**config.mk**
```make
export PLATFORM = ihp-sg13g2
export DESIGN_NAME = matmul_result_writer
export DESIGN_NICKNAME = d
export VERILOG_FILES = /design/src/rtl/matmul_result_writer_pkg.sv /design/src/rtl/matmul_elem_sel.sv /design/src/rtl/matmul_result_writer.sv
export SDC_FILE = /design/constraint.sdc
export NUM_CORES = 1
export LEC_CHECK = 0
export BUFFER_PORTS_ARGS = -buffer_cell sg13g2_buf_2
export CORE_ASPECT_RATIO = 0.6
export CORE_MARGIN = 17
export CORE_UTILIZATION = 45
export DETAILED_ROUTE_END_ITERATION = 8
export PLACE_DENSITY = 0.72
export REMOVE_ABC_BUFFERS = 1
export SETUP_SLACK_MARGIN = 0.2
export SLEW_MARGIN = 20
export SYNTH_ARGS = -nofsm -noshare
export SYNTH_HDL_FRONTEND = slang
export SYNTH_SLANG_ARGS = --single-unit
```
**constraint.sdc**
```tcl
create_clock -name clk_i -period 1.94 [get_ports clk_i]
set_input_delay 0.097 -clock clk_i [delete_from_list [all_inputs] [get_ports clk_i]]
set_output_delay 0.097 -clock clk_i [all_outputs]
set_load 0.02 [all_outputs]
```
**src/rtl/matmul_result_writer_pkg.sv**
```systemverilog
// Shared defaults, FSM encoding and address helpers for matmul_result_writer.
// The READ state exists only when MATMUL_ACC_EN is defined.
package matmul_result_writer_pkg;

  localparam int DATA_WIDTH_DEF  = 8;
  localparam int BUS_WIDTH_DEF   = 16;
  localparam int SP_NTARGETS_DEF = 4;
  localparam int MAX_DIM_DEF     = BUS_WIDTH_DEF / DATA_WIDTH_DEF;
  localparam int DIM_W           = 2;

`ifdef MATMUL_ACC_EN
  typedef enum logic [1:0] {
    ST_IDLE  = 2'd0,
    ST_WRITE = 2'd1,
    ST_READ  = 2'd2,
    ST_DONE  = 2'd3
  } state_e;
`else
  typedef enum logic [1:0] {
    ST_IDLE  = 2'd0,
    ST_WRITE = 2'd1,
    ST_DONE  = 2'd3
  } state_e;
`endif

  // The multiplier delivers C column-major; the scratchpad stores it row-major.
  function automatic int elem_index(input int row, input int col, input int max_dim);
    return col * max_dim + row;
  endfunction

  function automatic int slot_addr(input int tgt, input int row, input int col, input int max_dim);
    return tgt * max_dim * max_dim + row * max_dim + col;
  endfunction

endpackage

```
**src/rtl/matmul_elem_sel.sv**
```systemverilog
// Combinational pick of one result element and its overflow flag from the
// captured column-major matrix.
module matmul_elem_sel
  import matmul_result_writer_pkg::*;
#(
  parameter int BUS_WIDTH = BUS_WIDTH_DEF,
  parameter int MAX_DIM   = MAX_DIM_DEF,
  parameter int IDX_W     = 2
) (
  input  logic [MAX_DIM*MAX_DIM*BUS_WIDTH-1:0] matrix_i,
  input  logic [MAX_DIM*MAX_DIM-1:0]           flags_i,
  input  logic [DIM_W-1:0]                     row_i,
  input  logic [DIM_W-1:0]                     col_i,
  output logic [IDX_W-1:0]                     idx_o,
  output logic signed [BUS_WIDTH-1:0]          elem_o,
  output logic                                 flag_o
);

  always_comb begin
    idx_o  = IDX_W'(elem_index(int'(row_i), int'(col_i), MAX_DIM));
    elem_o = matrix_i[idx_o*BUS_WIDTH +: BUS_WIDTH];
    flag_o = flags_i[idx_o];
  end

endmodule

```
**src/rtl/matmul_result_writer.sv**
```systemverilog
// Writes the multiplier's C matrix into a scratchpad slot, row-major.
// Define MATMUL_ACC_EN to add read-modify-write accumulation with overflow flags.
module matmul_result_writer
  import matmul_result_writer_pkg::*;
#(
  parameter  int DATA_WIDTH  = DATA_WIDTH_DEF,
  parameter  int BUS_WIDTH   = BUS_WIDTH_DEF,
  parameter  int SP_NTARGETS = SP_NTARGETS_DEF,
  localparam int MAX_DIM     = BUS_WIDTH / DATA_WIDTH,
  localparam int ELEMS       = MAX_DIM * MAX_DIM,
  localparam int ADDR_W      = $clog2(SP_NTARGETS * ELEMS),
  localparam int TGT_W       = $clog2(SP_NTARGETS),
  localparam int IDX_W       = (ELEMS > 1) ? $clog2(ELEMS) : 1
) (
  input  logic                       clk_i,
  input  logic                       rst_ni,
  input  logic                       finish_mul_i,
  input  logic [ELEMS*BUS_WIDTH-1:0] c_matrix_i,
  input  logic [ELEMS-1:0]           flags_i,
  input  logic [DIM_W-1:0]           n_dim_i,
  input  logic [DIM_W-1:0]           m_dim_i,
  input  logic [TGT_W-1:0]           sp_target_i,
  input  logic                       mode_bit_i,
  output logic                       sp_wr_en_o,
  output logic                       sp_rd_en_o,
  output logic [ADDR_W-1:0]          sp_addr_o,
  output logic [BUS_WIDTH-1:0]       sp_wdata_o,
  input  logic [BUS_WIDTH-1:0]       sp_rdata_i,
  output logic [ELEMS-1:0]           flags_o,
  output logic                       finish_write_o,
  output logic                       busy_o
);

  state_e                     state_q;
  logic [ELEMS*BUS_WIDTH-1:0] mat_q;
  logic [DIM_W-1:0]           n_q, m_q, row_q, col_q;
  logic [TGT_W-1:0]           tgt_q;
  logic [IDX_W-1:0]           idx;
  logic signed [BUS_WIDTH-1:0] elem;
  logic                       elem_flag;
  logic [BUS_WIDTH-1:0]       wdata;
  logic                       last_elem;
  logic                       wr, rd;

  // Dimensions beyond the array size would index outside the captured matrix.
  function automatic logic [DIM_W-1:0] clamp_dim(input logic [DIM_W-1:0] d);
    return (int'(d) > MAX_DIM - 1) ? DIM_W'(MAX_DIM - 1) : d;
  endfunction

  matmul_elem_sel #(
    .BUS_WIDTH (BUS_WIDTH),
    .MAX_DIM   (MAX_DIM),
    .IDX_W     (IDX_W)
  ) u_elem_sel (
    .matrix_i (mat_q),
    .flags_i  (flags_o),
    .row_i    (row_q),
    .col_i    (col_q),
    .idx_o    (idx),
    .elem_o   (elem),
    .flag_o   (elem_flag)
  );

  assign last_elem = (row_q == n_q) && (col_q == m_q);

`ifdef MATMUL_ACC_EN
  logic                 acc_q;
  logic [BUS_WIDTH-1:0] sum;
  logic                 ovf;

  always_comb begin
    sum   = sp_rdata_i + elem;
    ovf   = (sp_rdata_i[BUS_WIDTH-1] == elem[BUS_WIDTH-1]) &&
            (sum[BUS_WIDTH-1] != elem[BUS_WIDTH-1]);
    wdata = acc_q ? sum : elem;
  end
  assign rd = (state_q == ST_READ);
`else
  logic unused_ok;
  assign unused_ok = ^{sp_rdata_i, mode_bit_i, elem_flag, idx};
  assign wdata     = elem;
  assign rd        = 1'b0;
`endif

  assign wr = (state_q == ST_WRITE);

  always_comb begin
    // NOTE: every output gets a default before any condition so no latch is inferred.
    sp_wr_en_o     = wr;
    sp_rd_en_o     = rd;
    sp_addr_o      = '0;
    sp_wdata_o     = '0;
    finish_write_o = (state_q == ST_DONE) && finish_mul_i;
    busy_o         = (state_q != ST_IDLE);
    if (wr || rd) sp_addr_o = ADDR_W'(slot_addr(int'(tgt_q), int'(row_q), int'(col_q), MAX_DIM));
    if (wr)       sp_wdata_o = wdata;
  end

  // NOTE: sequential state uses non-blocking assignments only, so every register
  // sees pre-edge values regardless of statement order.
  always_ff @(posedge clk_i or negedge rst_ni) begin
    if (!rst_ni) begin
      // NOTE: the captured matrix is ordinary flops, not a RAM, so it is reset too.
      state_q <= ST_IDLE;
      mat_q   <= '0;
      flags_o <= '0;
      n_q     <= '0;
      m_q     <= '0;
      row_q   <= '0;
      col_q   <= '0;
      tgt_q   <= '0;
`ifdef MATMUL_ACC_EN
      acc_q   <= 1'b0;
`endif
    end else begin
      unique case (state_q)
        ST_IDLE: begin
          if (finish_mul_i) begin
            mat_q   <= c_matrix_i;
            flags_o <= flags_i;
            n_q     <= clamp_dim(n_dim_i);
            m_q     <= clamp_dim(m_dim_i);
            tgt_q   <= sp_target_i;
            row_q   <= '0;
            col_q   <= '0;
`ifdef MATMUL_ACC_EN
            acc_q   <= mode_bit_i;
            state_q <= mode_bit_i ? ST_READ : ST_WRITE;
`else
            state_q <= ST_WRITE;
`endif
          end
        end
`ifdef MATMUL_ACC_EN
        ST_READ: state_q <= ST_WRITE;
`endif
        ST_WRITE: begin
`ifdef MATMUL_ACC_EN
          if (acc_q) flags_o[idx] <= elem_flag | ovf;
`endif
          if (last_elem) begin
            state_q <= ST_DONE;
          end else begin
            if (col_q == m_q) begin
              col_q <= '0;
              row_q <= row_q + DIM_W'(1);
            end else begin
              col_q <= col_q + DIM_W'(1);
            end
`ifdef MATMUL_ACC_EN
            state_q <= acc_q ? ST_READ : ST_WRITE;
`else
            state_q <= ST_WRITE;
`endif
          end
        end
        ST_DONE: if (!finish_mul_i) state_q <= ST_IDLE;
        default: state_q <= ST_IDLE;
      endcase
    end
  end

endmodule

```
== Word-level counts from Yosys, hierarchy flattened ==
Cells that the tools add are included.
Word-level totals
  flip-flop bits (word level): 80
  input port bits: 94
  logic and storage cells: 48
Operators by class
  add/subtract/negate cells: 5
  order comparisons: 2
  equality and inequality tests: 8
  shift operators: 1
  mux-type cells: 15
  reduce and logical (&&, ||, !) cells: 9
Operators with widths (number)
  $shiftx 64x7->16: 1
  $mux 2: 10
  $mux 16: 1
  $pmux 2 s2: 2
  $ne 2x2->1 const B: 3
  $pmux 2 s3: 1
  $add 2x1->2 const B: 2
  $add 4x2->4: 1
  $add 4x3->4: 1
  $eq 2x2->1: 2
  $gt 2x1->1 const B: 2
  $mux 4: 1
  $reduce_and 2->1: 2
  $reduce_and 4->1: 1
  $reduce_bool 2->1: 2
  $reduce_and 3->1: 1
  $add 2x2->2: 1
  $eq 2x1->1 const B: 1
  $eq 2x2->1 const B: 1
  $logic_and 1x1->1: 2
  $logic_not 2->1: 1
  $ne 2x1->1 const B: 1

== Logic depth before layout (Yosys ltp) ==
Gate-level depths: netlist (run 1).
  word-level depth: 4
  mapped depth: 7
  gate-level depth less buffers: 5

== Hierarchy ==
Synthesis (run 1) repeated with hierarchy kept, for this count alone.
Second synthesis, totals
  cell total of the unflattened synthesis: 256
  area total of the unflattened synthesis: 6843.9 µm²
Modules (own cells, without submodules)
  matmul_result_writer: instances 1, cells each 232, area an instance 6081.9 µm², seq. area each 3821.1 µm²
  matmul_elem_sel: instances 1, cells each 24, area an instance 762.0 µm², seq. area each 0.0 µm²

== Worst setup path before layout (run 1) ==
No wires, ideal clock.
  kind: register to output
  start: register row_q[1]
  end: output sp_wdata_o[2]
  arrival: 0.892 ns
  setup slack: 0.951 ns
  stages on the path, launching flop included: 7
  buffers on the path: 2
  cell sequence: dfrbpq_1 > xnor2_1 > buf_8 > buf_16 > mux2_2 > a22oi_1 > inv_1
On the way
  longest elaborated chain between the ends: 3
RTL lines
  from (decl): line matmul_result_writer.sv:36  | logic [DIM_W-1:0] n_q, m_q, row_q, col_q;
  from (signal assigned): line matmul_result_writer.sv:146  | row_q <= row_q + DIM_W'(1);
  $add 2x2->2: line matmul_result_writer_pkg.sv:28  | return col * max_dim + row;
  $shiftx 64x7->16: line matmul_elem_sel.sv:21  | elem_o = matrix_i[idx_o*BUS_WIDTH +: BUS_WIDTH];
  $mux 16: line matmul_result_writer.sv:96  | if (wr) sp_wdata_o = wdata;
  to (decl): line matmul_result_writer.sv:27  | output logic [BUS_WIDTH-1:0] sp_wdata_o,
No other way between the ends.

== Final worst setup path (run 1) ==
  start: register row_q[1]
  end: output sp_wdata_o[13]
Same word-level chain as after synthesis.

==> results.md, run 1 <==
* Status: finished, violations left
* Failing checks: fanout limit
* CP required at 1.84 ns
* Net Sw Frac at around a quarter
* CTS resizes at 0
* Worst IR Drop VDD at roughly 0.018 V
* Post-synthesis instance total at 269
* Max-fanout violation count at 1
* CP Launch Type: flop
* Diodes inserted at 0
* Worst endpoint data arrival time at between 1 and 1.5 ns
* Drt drc at 0
* Row Count at 24
* Initial Util at 46.93%
* Clock sinks at 78
* Finished Core Util at between 60% and 70%
* Slowest cell delay on critical path at approximately 0.28 ns
* Gpl congestion at between 0.5 and 0.6
* Syn Std Cell Area at ~0.0067 sq mm
* Die Ht at around 130 um
* H-tree depth at 4
* Vias per inst at around 5.7
* Most frequent cell after synthesis: dfrbpq_1
* Maximum clock path buffer count at 2
* Dpl cell area at around 0.0076 sq mm
* Gate power share at 35.0%
* Number of global-route vias before repair at between 3000 and 4000
* Top cells by count, synth: dfrbpq_1, mux2_1, and2_1, o21ai_1, mux4_1
* Final setup fails at 0
* Psw at just over 2 mW
* Initial antenna violation count at 0
* I/O pin total at between 100 and 150
* Largest cells by area after synthesis: dfrbpq_1, mux2_1, mux4_1, and2_1, o21ai_1
* Area share of the largest cell type after synthesis at 57.35%
* WL final at around 14000 um
* Max Cap Viol at 0
* Cells after DPL at between 300 and 400
* Synth Register Bits at 78
* Tapcell Cnt at 0
* Slew @ Worst Pin at around 0.29 ns
* Fraction of the cycle the final worst path needs at ~82%
* Final nets at around 580
* Largest net degree at the start of global routing at 17
* Syn. warnings at 1
* PortBufs at 103
* Avg WL per Cell at ~29 um
* P per Cell Area at around 860 mW/mm^2
* DP Wirelength at between 9000 and 10000 um
* Initial DRC Count at approximately 110
* Top_reg_cell synth: dfrbpq_1
* Final cell count without fillers at between 400 and 500
* Sequential share of the synthesized area at around 57%
* Max transition margin at about 88%
* Total track usage at under 10%
* Hold Crit Class: in -> reg
* Total CTS buffers at 17
* Core area at 0.01420 sq mm
* Clock transition at the registers of the reported paths at 0.03 ns
* Int Power at 6.135 mW
* Critical path endpoint category: output port
* First-pass GRT wire length at roughly 21000 um
* Fin. max-slew vios at 0
* Crit Path Category: reg -> out
* WHS at 0.002119 ns
* GR Overflow Total at 0
* Top delay family on crit path: buffers and inverters
* CP cell instances: xnor2_1, buf_2, buf_1, mux4_1, and2_1, buf_2
* Clk network pwr share at 21.3%
* Area leader, netlist: dfrbpq_1
* Max Freq at 631.7 MHz
* Cell area after layout at around 0.0095 sq mm
* Root Buffer: buf_8
* Tot Pwr at between 8 and 9 mW
* Drt first pass iters at 4
* RSZ-0062 raised after global routing: no
* Via count at 2743
* CP max FO at 7
* Syn avg cell area at 24.77 sq um
* Layout area overhead at 42.92%
* Fillers at about 630
* CP Buf/Inv Count at 3
* Min Tclk post-route at between 1.5 and 2 ns
* Distinct cells, synth at 30
* Antenna-violating nets left at 0
* Clk Latency, worst-skew pair at about 0.29 ns
* Final Skew at between 0.004 and 0.005 ns
* Die width at ~190 um
* CTS tree: done
* Share of layout cells above drive strength 1 at a little over a quarter
* Die area at approximately 0.025 sq mm
* CP dominant cell by count: buf_2
* Leakage power at a little under 400 nW
* Hold Violations, Final at 0
* Sequential share of power at 43.7%
* Crit-path slowest cell: mux4_1
[what timing repair did]
item,in CTS,in global routing
hold buffers,58,11
setup buffers,3,0
endpoints found under the setup margin,9,0
hold endpoints to repair,57,11
[tightest hold or removal path: cells and delay by family]
family / cells / cell delay (ns)
simple gates: 1 / 0.03
compound gates: 1 / 0.05
buf+inv: 1 / 0.05
[logic make-up (layout without fill, tap and decap cells)]
group | after synthesis | after routing | synth area share [%]
flip-flops | 78 | 78 | 57.35
other | 1 | 1 | 0.1089
AO/OA/AOI/OAI | 24 | 24 | 3.619
buffers and inverters | 27 | 240 | 4.575
multiplexers | 85 | 85 | 26.53
XOR/XNOR | 6 | 6 | 1.307
AND/OR/NAND/NOR | 48 | 48 | 6.509
[per-stage QoR]
step / worst slack (ns) / TNS (ns)
finish: 0.3569 / 0
global route: 0.2216 / 0
CTS: 0.3460 / 0
detailed placement: 0.4794 / 0
global placement: 0.4817 / 0
floorplan: -1.092 / -76.53
[registers in the layout (all words and copies together), names as in the netlist]
register and cells:
state_q 2, row_q 2, n_q 1, m_q 1, flags_o 4, col_q 2, mat_q 64, tgt_q 2
[power groups by stage]
stage | sequential, mW | combinational (mW) | clock (mW)
floorplan | 3.53 | 2.17 | 0
global placement | 3.58 | 2.73 | 0
detailed placement | 3.60 | 2.75 | 0
CTS | 3.58 | 2.86 | 1.77
global route | 3.65 | 3.09 | 1.85
finish | 3.58 | 2.87 | 1.75
[cell type report]
type	instances	area, sq um	area share, %
inverters	11	61.69	0.6479
repair buffers	210	2342	24.60
clock inverters	2	10.89	0.1143
clock buffers	17	749.3	7.870
multi-input cells	163	2529	26.56
tie cells	1	7.258	0.07622
flip-flops and latches	78	3821	40.13
[cells in the final DEF, fill, tap and decap left out, types with 4 or more instances in the layout]
cell type / netlist / routed
mux2_1: 71 / 71
buf_16: 1 / 16
buf_2: 3 / 106
dlygate4sd3_1: 0 / 69
xnor2_1: 5 / 5
nand2_1: 5 / 5
a21o_1: 4 / 4
nor2_1: 7 / 7
buf_1: 3 / 35
nand2b_1: 4 / 4
nand3_1: 5 / 5
mux4_1: 11 / 11
or2_1: 4 / 4
inv_1: 10 / 12
dfrbpq_1: 78 / 78
and2_1: 13 / 13
a22oi_1: 5 / 5
o21ai_1: 12 / 12
[worst paths after layout]
kind / start / to / slack, ns / depth (start not counted)
max in group asynchronous: rst_ni / mat_q[19]$_DFFE_PN0P_ / 1.34 / 3
min in group asynchronous: rst_ni / flags_o[3]$_DFFE_PN0P_ / 0.03 / 1
setup / recovery: row_q[1]$_DFFE_PN0P_ / sp_wdata_o[13] / 0.36 / 6
hold reg to reg: mat_q[17]$_DFFE_PN0P_ / mat_q[17]$_DFFE_PN0P_ / 0.31 / 1
hold / removal: n_dim_i[1] / n_q[0]$_DFFE_PN0P_ / 0.002 / 3
setup reg to reg: state_q[1]$_DFFE_PN0P_ / m_q[0]$_DFFE_PN0P_ / 0.65 / 6
[metal layers]
layer	global-route usage, %	vias up	routed length (um)
Metal1	-	1455	-
Metal2	17.76	1259	6763
Metal3	13.77	29	6866
Metal4	0.09468	0	142
Metal5	0	-	0
No activity file was read; power rests on OpenSTA's default activity.
==> run 2, diff against run 1 <==
--- a/config.mk
+++ b/config.mk
@@ -5,12 +5,13 @@
 export SDC_FILE = /design/constraint.sdc
 export NUM_CORES = 1
 export LEC_CHECK = 0
+export ABC_AREA = 1
 export BUFFER_PORTS_ARGS = -buffer_cell sg13g2_buf_2
 export CORE_ASPECT_RATIO = 0.6
 export CORE_MARGIN = 17
 export CORE_UTILIZATION = 45
 export DETAILED_ROUTE_END_ITERATION = 8
-export PLACE_DENSITY = 0.72
+export PLACE_DENSITY = 0.74
 export REMOVE_ABC_BUFFERS = 1
 export SETUP_SLACK_MARGIN = 0.2
 export SLEW_MARGIN = 20
==> constraint.sdc (replaced) <==
create_clock -name clk_i -period 1.3 [get_ports clk_i]
set_input_delay 0.065 -clock clk_i [delete_from_list [all_inputs] [get_ports clk_i]]
set_output_delay 0.065 -clock clk_i [all_outputs]
set_load 0.02 [all_outputs]
==> run 2 against run 1 <==
  * The flow still finishes with violations (fanout limit)
  * Clock power rose by 50%
  * Via count rose by 22%
  * Wire length rose by 17%
  * Global-route usage rose by 0.65 points
  * Largest cell class unchanged
  * Largest power group unchanged
  * Highest routed layer unchanged
==> results.md, run 2 <==
* Status: finished, violations left
* Failing checks: fanout limit
* Root Buffer: buf_8
* Total track usage at 8.436% (+0.65 points)
* Antenna-violating nets left at 0 (unchanged)
* Die Ht at 130.0 um (+1.3%)
* CP Launch Type: flop
* Worst endpoint data arrival time at 1.21 ns (-0.28 ns)
* Max transition margin at 89.97% (+1.6 points)
* Drt first pass iters at 4 (unchanged)
* Fraction of the cycle the final worst path needs at approximately 98%
* Tapcell Cnt at 0 (unchanged)
* Die width at 193.9 um (+1.5%)
* Clk Latency, worst-skew pair at 0.29 ns (about the same)
* Vias per inst at 5.616 (-1.3%)
* Main combinational cell family by area after synthesis: multiplexers
* Syn Std Cell Area at 0.006907 sq mm (+3.7%)
* Number of global-route vias before repair at 3580 (+14%)
* Critical path endpoint category: output port
* Share of layout cells above drive strength 1 at 30.13% (+3.6 points)
* Max Freq at 785.6 MHz
* Initial antenna violation count at 0 (unchanged)
* XOR/XNOR Fraction of Synth Area at 1.051% (-0.26 points)
* Mux contribution to synthesized area at 18.39% (-8.1 points)
* Max Cap Viol at 0 (unchanged)
* Fin. max-slew vios at 0 (unchanged)
* Setup tns final at 0 ns (unchanged)
* RSZ-0062 raised after global routing: yes
* Row Count at 24 (unchanged)
* Distinct cells, synth at 22 (-27%)
* Worst IR Drop VDD at 0.01273 V (-30%)
* WL Metal3 at 7450 um (+8.5%)
* Top delay family on crit path: buffers and inverters
* Sequential share of the synthesized area at 55.32% (-2.0 points)
* Top cells by count, synth: dfrbpq_1, mux2_1, nand2b_1, nand3_1, o21ai_1
* PortBufs at 103 (unchanged)
* Slowest cell delay on critical path at 0.19 ns (-0.09 ns)
* Leakage power at 363.4 nW (-6.3%)
* Gpl congestion at 0.5273 (-2.9%)
* CP Buf/Inv Count at 4 (+1)
* Max reg flops at 64 (unchanged)
* H-tree depth at 4 (unchanged)
* Most frequent cell after synthesis: dfrbpq_1
* CP required at 1.24 ns (-0.60 ns)
* Drt drc at 0 (unchanged)
* Initial Util at 47.78% (+0.85 points)
* Syn avg cell area at 20.14 sq um (-19%)
* Compound-Gate Fraction of Synth Area at 4.203% (+0.58 points)
* Crit Path Category: reg -> out
* Initial DRC Count at 138 (+23%)
* Via count at 3336 (+22%)
* Final Skew at 0.004141 ns (+0.00009959 ns)
* Largest regs: mat_q: 64 flops, flags_o: 4 flops
* Tot Pwr at 13.10 mW (+60%)
* Post-synthesis instance total at 343 (+28%)
* Hold Crit Class: in -> reg
* Fillers at 560 (-11%)
* Total CTS buffers at 17 (unchanged)
* First-pass GRT wire length at 24430 um (+16%)
* Top_reg_cell synth: dfrbpq_1
* Syn. warnings at 1 (unchanged)
* Metal4 WL post-DR at 391 um (+180%)
* CP cell instances: inv_2, nor2_2, inv_4, nor2_2, buf_1, o21ai_1, o21ai_1, buf_2
* Place WS at 0.02808 ns (-0.4513 ns)
* Commonest non-fill, non-tap cells in the layout: buf_2, dfrbpq_1, dlygate4sd3_1
* Multi-input logic area at 0.002769 sq mm (+9.5%)
* Reg area at 0.003827 sq mm (+0.14%)
* Core area at 0.01446 sq mm (+1.8%)
* Final nets at 688 (+19%)
* Largest cells by area after synthesis: dfrbpq_1, mux2_1, nand2b_1, nand3_1, o21ai_1
* Final WS setup at 0.02710 ns (-0.3298 ns)
* Diodes inserted at 0 (unchanged)
* Largest net degree at the start of global routing at 17 (unchanged)
* Simple-gate share of the synthesized area at 15.71% (+9.2 points)
* Slew @ Worst Pin at 0.2516 ns (-0.04035 ns)
* Min Tclk post-route at about 1.3 ns
* I/O pin total at 122 (unchanged)
* Max-fanout violation count at 1 (unchanged)
* GR Overflow Total at 0 (unchanged)
* WL final at 16080 um (+17%)
* Final setup fails at 0 (unchanged)
* Layout area overhead at 53.27%
* DRT Metal2 WL at 8237 um (+22%)
* Die area at 0.02521 sq mm (+2.9%)
* Area share of the largest cell type after synthesis at 55.32% (-2.0 points)
* Crit-path slowest cell: dfrbpq_1
* CTS tree: done
* Clock sinks at 78 (unchanged)
* Maximum clock path buffer count at 2 (unchanged)
* Commonest non-fill, non-tap cell in the layout: buf_2
* CP max FO at 6 (-1)
* Avg WL per Cell at 27.07 um (-5.3%)
* Hold Violations, Final at 0 (unchanged)
* Clock transition at the registers of the reported paths at 0.03 ns (about the same)
* Area leader, netlist: dfrbpq_1
* DP Wirelength at 11100 um (+12%)
* Synth Register Bits at 78 (unchanged)
* P per Cell Area at 1237 mW/mm^2 (+44%)
* Largest Register: mat_q
## run 2: cell count changes in the layout (fill, tap and decap cells not counted), sizes merged, moves of 5 or more
cell    previous run  this run
nand2b             5        55
nand3              5        28
o21ai             12        19
and2              13         0
a22oi              5         0
a21oi              3        13
buf              158       195
nor2               7        16
mux4              11         0
nand2              5        20
## run 2: timing repair
action / in CTS / in global routing
resized for setup: 47 / 31
hold buffers: 73 / 0
pin swaps: 37 / 19
endpoints found under the setup margin: 48 / 73
setup buffers: 18 / 9
hold endpoints to repair: 72 / 0
## run 2: logic make-up after synthesis
kind of cell | Yosys count
muxes | 70
other | 1
DFF | 78
buffers and inverters | 33
AOI/OAI and AO/OA | 32
and+or+nand+nor | 124
xor gates and xnor gates | 5
## run 2: metal layers
metal / vias up / part of all wire (%) / track usage [%]
Metal1: 1721 / - / -
Metal2: 1549 / 51 / 19.40
Metal5: - / 0 / 0
Metal3: 66 / 46 / 14.74
Metal4: 0 / 2.4 / 0
## run 2: layout make-up
class	instances	share of cell area, %
clock buffer	17	7.078
sequential	78	36.14
tie	1	0.06855
clock inverter	2	0.1028
inverter	14	0.9083
timing repair buffer	251	29.55
multi-input combinational	231	26.15
## run 2: final timing paths
check | from | to | slack (ns) | cells past startpoint
worst max register to register | row_q[1]$_DFFE_PN0P_ | row_q[1]$_DFFE_PN0P_ | 0.05 | 15
min in group asynchronous | rst_ni | n_q[0]$_DFFE_PN0P_ | 0.37 | 2
worst max-delay path | state_q[0]$_DFFE_PN0P_ | sp_wdata_o[5] | 0.03 | 8
worst min register to register | mat_q[9]$_DFFE_PN0P_ | mat_q[9]$_DFFE_PN0P_ | 0.31 | 1
max in group asynchronous | rst_ni | mat_q[52]$_DFFE_PN0P_ | 0.45 | 4
worst min-delay path | m_dim_i[1] | m_q[0]$_DFFE_PN0P_ | 0.04 | 3
## run 2: per-stage QoR
step | hold WS [ns] | util, % | cells | instance area, sq um
global placement | 0.2526 | 55.00 | 474 | 7951
detailed placement | 0.2543 | 55.05 | 475 | 7958
finish | 0.03933 | 73.23 | 594 | 10590
global route | 0.03587 | 73.23 | 594 | 10590
CTS | 0.01766 | 71.49 | 585 | 10330
floorplan | 0.1620 | - | 324 | 6630
## run 2: worst reg2reg max path, delay by kind of cell, from the launching register on
family | cells | stage delay, ns
DFF | 1 | 0.19
buffers and inverters | 10 | 0.67
and+or+nand+nor | 5 | 0.26
## run 2: power by group
| group | switching [mW] | internal (mW) | total (mW) |
|---|---|---|---|
| sequential | 0.435 | 4.90 | 5.34 |
| combinational | 2.27 | 2.86 | 5.13 |
| clock | 0.783 | 1.84 | 2.63 |
==> run 3, diff against run 2 <==
--- a/config.mk
+++ b/config.mk
@@ -12,6 +12,7 @@
 export CORE_UTILIZATION = 45
 export DETAILED_ROUTE_END_ITERATION = 8
 export PLACE_DENSITY = 0.74
+export RECOVER_POWER = 25
 export REMOVE_ABC_BUFFERS = 1
 export SETUP_SLACK_MARGIN = 0.2
 export SLEW_MARGIN = 20
==> run 3 against run 2 <==
  * Flip-flop and latch count stayed put
  * Core utilization is 0.18 points lower
  * Sequential power hardly changed
  * Global-route usage stayed put
  * Combinational power hardly changed
  * The run still ends with fanout limit unresolved
  * First-iteration DRC count is 8.7% higher
  * Wire length is 0.26% higher
  * Power hardly changed
  * Die area stayed put
  * Critical endpoint unchanged
  * Cell area is 0.24% lower
  * Clock skew hardly changed
==> results.md, run 3 (same netlist as run 2, synthesis figures left out) <==
* Fraction of the cycle the final worst path needs at 98.45% (+0.53 points)
* Hold Violations, Final at 0 (unchanged)
* Share of layout cells above drive strength 1 at 28.45% (-1.7 points)
* DRT Metal2 WL at 8330 um (+1.1%)
* Worst reg-to-reg setup slack at 0.05 ns (about the same)
* Initial antenna violation count at 0 (unchanged)
* Number of global-route vias before repair at 3580 (unchanged)
* Crit-path slowest cell: dfrbpq_1
* Worst r2r path cells at 15 (unchanged)
* Max Cap Viol at 0 (unchanged)
* Antenna-violating nets left at 0 (unchanged)
* H-tree depth at 4 (unchanged)
* I/O pin total at 122 (unchanged)
* Initial DRC Count at 150 (+8.7%)
* Largest Register: mat_q
* CP Buf/Inv Count at 4 (unchanged)
* Slowest cell delay on critical path at 0.19 ns (about the same)
* Die area at 0.02521 sq mm (unchanged)
* Total track usage at 8.436% (unchanged)
* Worst IR Drop VDD at 0.01311 V (+3.0%)
* Clock sinks at 78 (unchanged)
* Max-fanout violation count at 1 (unchanged)
* Metal4 WL post-DR at 323 um (-17%)
* Initial Util at 47.78% (unchanged)
* Root Buffer: buf_8
* WL final at 16120 um (+0.26%)
* Die width at 193.9 um (unchanged)
* CP startpoint: state_q[0]$_DFFE_PN0P_
* Diodes inserted at 0 (unchanged)
* Fillers at 564 (+0.71%)
* Fin. max-slew vios at 0 (unchanged)
* WHS Endpoint: m_q[0]$_DFFE_PN0P_
* Place WS at 0.02808 ns (unchanged)
* Slew @ Worst Pin at 0.2510 ns (-0.0005336 ns)
* CP Launch Type: flop
* CP required at 1.24 ns (about the same)
* Total CTS buffers at 17 (unchanged)
* Finished Core Util at 73.05% (-0.18 points)
* Crit Reg-Reg Endpoint: row_q[1]$_DFFE_PN0P_
* Clock transition at the registers of the reported paths at 0.03 ns (about the same)
* Status: finished, violations left
* First-pass GRT wire length at 24430 um (unchanged)
* Clk Latency, worst-skew pair at 0.29 ns (about the same)
* WHS at 0.03860 ns (-0.0007319 ns)
* Hold_sp: m_dim_i[1]
* Core area at 0.01446 sq mm (unchanged)
* CP max FO at 6 (unchanged)
* Worst endpoint data arrival time at 1.21 ns (about the same)
* Largest net degree at the start of global routing at 17 (unchanged)
* Avg WL per Cell at 27.14 um (+0.26%)
* Hold Crit Class: in -> reg
* Final cell count without fillers at 594 (unchanged)
* Via count at 3313 (-0.69%)
* Vias per inst at 5.577 (-0.69%)
* Final nets at 688 (unchanged)
* GR Overflow Total at 0 (unchanged)
* Min Tclk post-route at 1.280 ns (+0.006908 ns)
* Worst reg2reg path startpoint: row_q[1]$_DFFE_PN0P_
* Final setup fails at 0 (unchanged)
* Crit Path Category: reg -> out
* P per Cell Area at 1240 mW/mm^2 (+0.19%)
* Max reg flops at 64 (unchanged)
* Failing checks: fanout limit
* Final WS setup at 0.02020 ns (-0.006908 ns)
* Max Freq at 781.4 MHz (-0.54%)
* Largest regs: mat_q: 64 flops, flags_o: 4 flops
* Dpl cell area at 0.007958 sq mm (unchanged)
* Gpl congestion at 0.5273 (unchanged)
* Max transition margin at 89.99% (about the same)
* Drt first pass iters at 4 (unchanged)
* Cell area after layout at 0.01056 sq mm (-0.24%)
* Commonest non-fill, non-tap cells in the layout: buf_2, dfrbpq_1, dlygate4sd3_1
* DP Wirelength at 11100 um (unchanged)
* CTS tree: done
* Leakage power at 363.7 nW (about the same)
* Commonest non-fill, non-tap cell in the layout: buf_2
* Layout area overhead at 52.90%
* Die Ht at 130.0 um (unchanged)
* Tapcell Cnt at 0 (unchanged)
* Drt drc at 0 (unchanged)
* PortBufs at 103 (unchanged)
* WL Metal3 at 7465 um (+0.20%)
* RSZ-0062 raised after global routing: yes
* Top delay family on crit path: buffers and inverters
* Cells after DPL at 475 (unchanged)
* Final Skew at 0.004469 ns (+0.0003275 ns)
* WHS Path Cells at 3 (unchanged)
* CP cell instances: inv_2, nor2_2, inv_4, nor2_2, buf_1, o21ai_1, o21ai_1, buf_2
* Row Count at 24 (unchanged)
* Maximum clock path buffer count at 2 (unchanged)
* Critical path endpoint category: output port
-- run 3: cell types whose count changed in the layout (fill, tap and decap cells not counted) --
cell / before / now
buf_1: 42 / 51
nor2_2: 5 / 4
buf_4: 5 / 4
nor2_1: 11 / 12
buf_2: 110 / 102
-- run 3: area by class of cell --
type                       instances  area [sq um]  area share, %
timing repair buffer             251          3106          29.41
clock inverter                     2         10.89         0.1031
inverter                          14         96.16         0.9105
tie                                1         7.258        0.06872
clock buffer                      17         749.3          7.095
sequential                        78          3827          36.23
multi-input combinational        231          2765          26.18
-- run 3: layer usage --
| metal | part of all wire, % | up-vias | global-route usage, % |
|---|---|---|---|
| Metal4 | 2.0 | 0 | 0 |
| Metal5 | 0 | - | 0 |
| Metal3 | 46 | 52 | 14.74 |
| Metal1 | - | 1721 | - |
| Metal2 | 52 | 1540 | 19.40 |
-- run 3: how the worst max path moves through the flow --
stage	to	slack [ns]	cells after the start
6_report	sp_wdata_o[5]	0.02	8
5_1_grt	sp_addr_o[3]	-0.05	7
4_1_cts	sp_wdata_o[12]	0.02	9
3_5_place_dp	flags_o[3]$_DFFE_PN0P_	0.03	7
3_3_place_gp	sp_wdata_o[1]	0.09	9
2_1_floorplan	flags_o[0]$_DFFE_PN0P_	-0.64	4
-- run 3: power breakdown --
group	switching [mW]	internal (mW)
registers	0.436	4.90
clock network	0.780	1.84
logic	2.28	2.84
-- run 3: repair_timing --
action | CTS | global route
resized for setup | 47 | 31
pin swaps | 37 | 19
endpoints found under the setup margin | 48 | 73
hold buffers | 73 | 0
endpoints found under the hold margin | 72 | 0
setup buffers | 18 | 9
-- run 3: per-stage QoR --
step	TNS (ns)	power, mW
finish	0	13.09
global route	-0.4770	13.71
CTS	0	12.71
detailed placement	0	9.263
global placement	0	9.154
floorplan	-46.04	7.905
-- run 3: tightest hold or removal path: stages --
cell	delay (ns)
buf_2	0.06
o21ai_1	0.08
o21ai_1	0.06
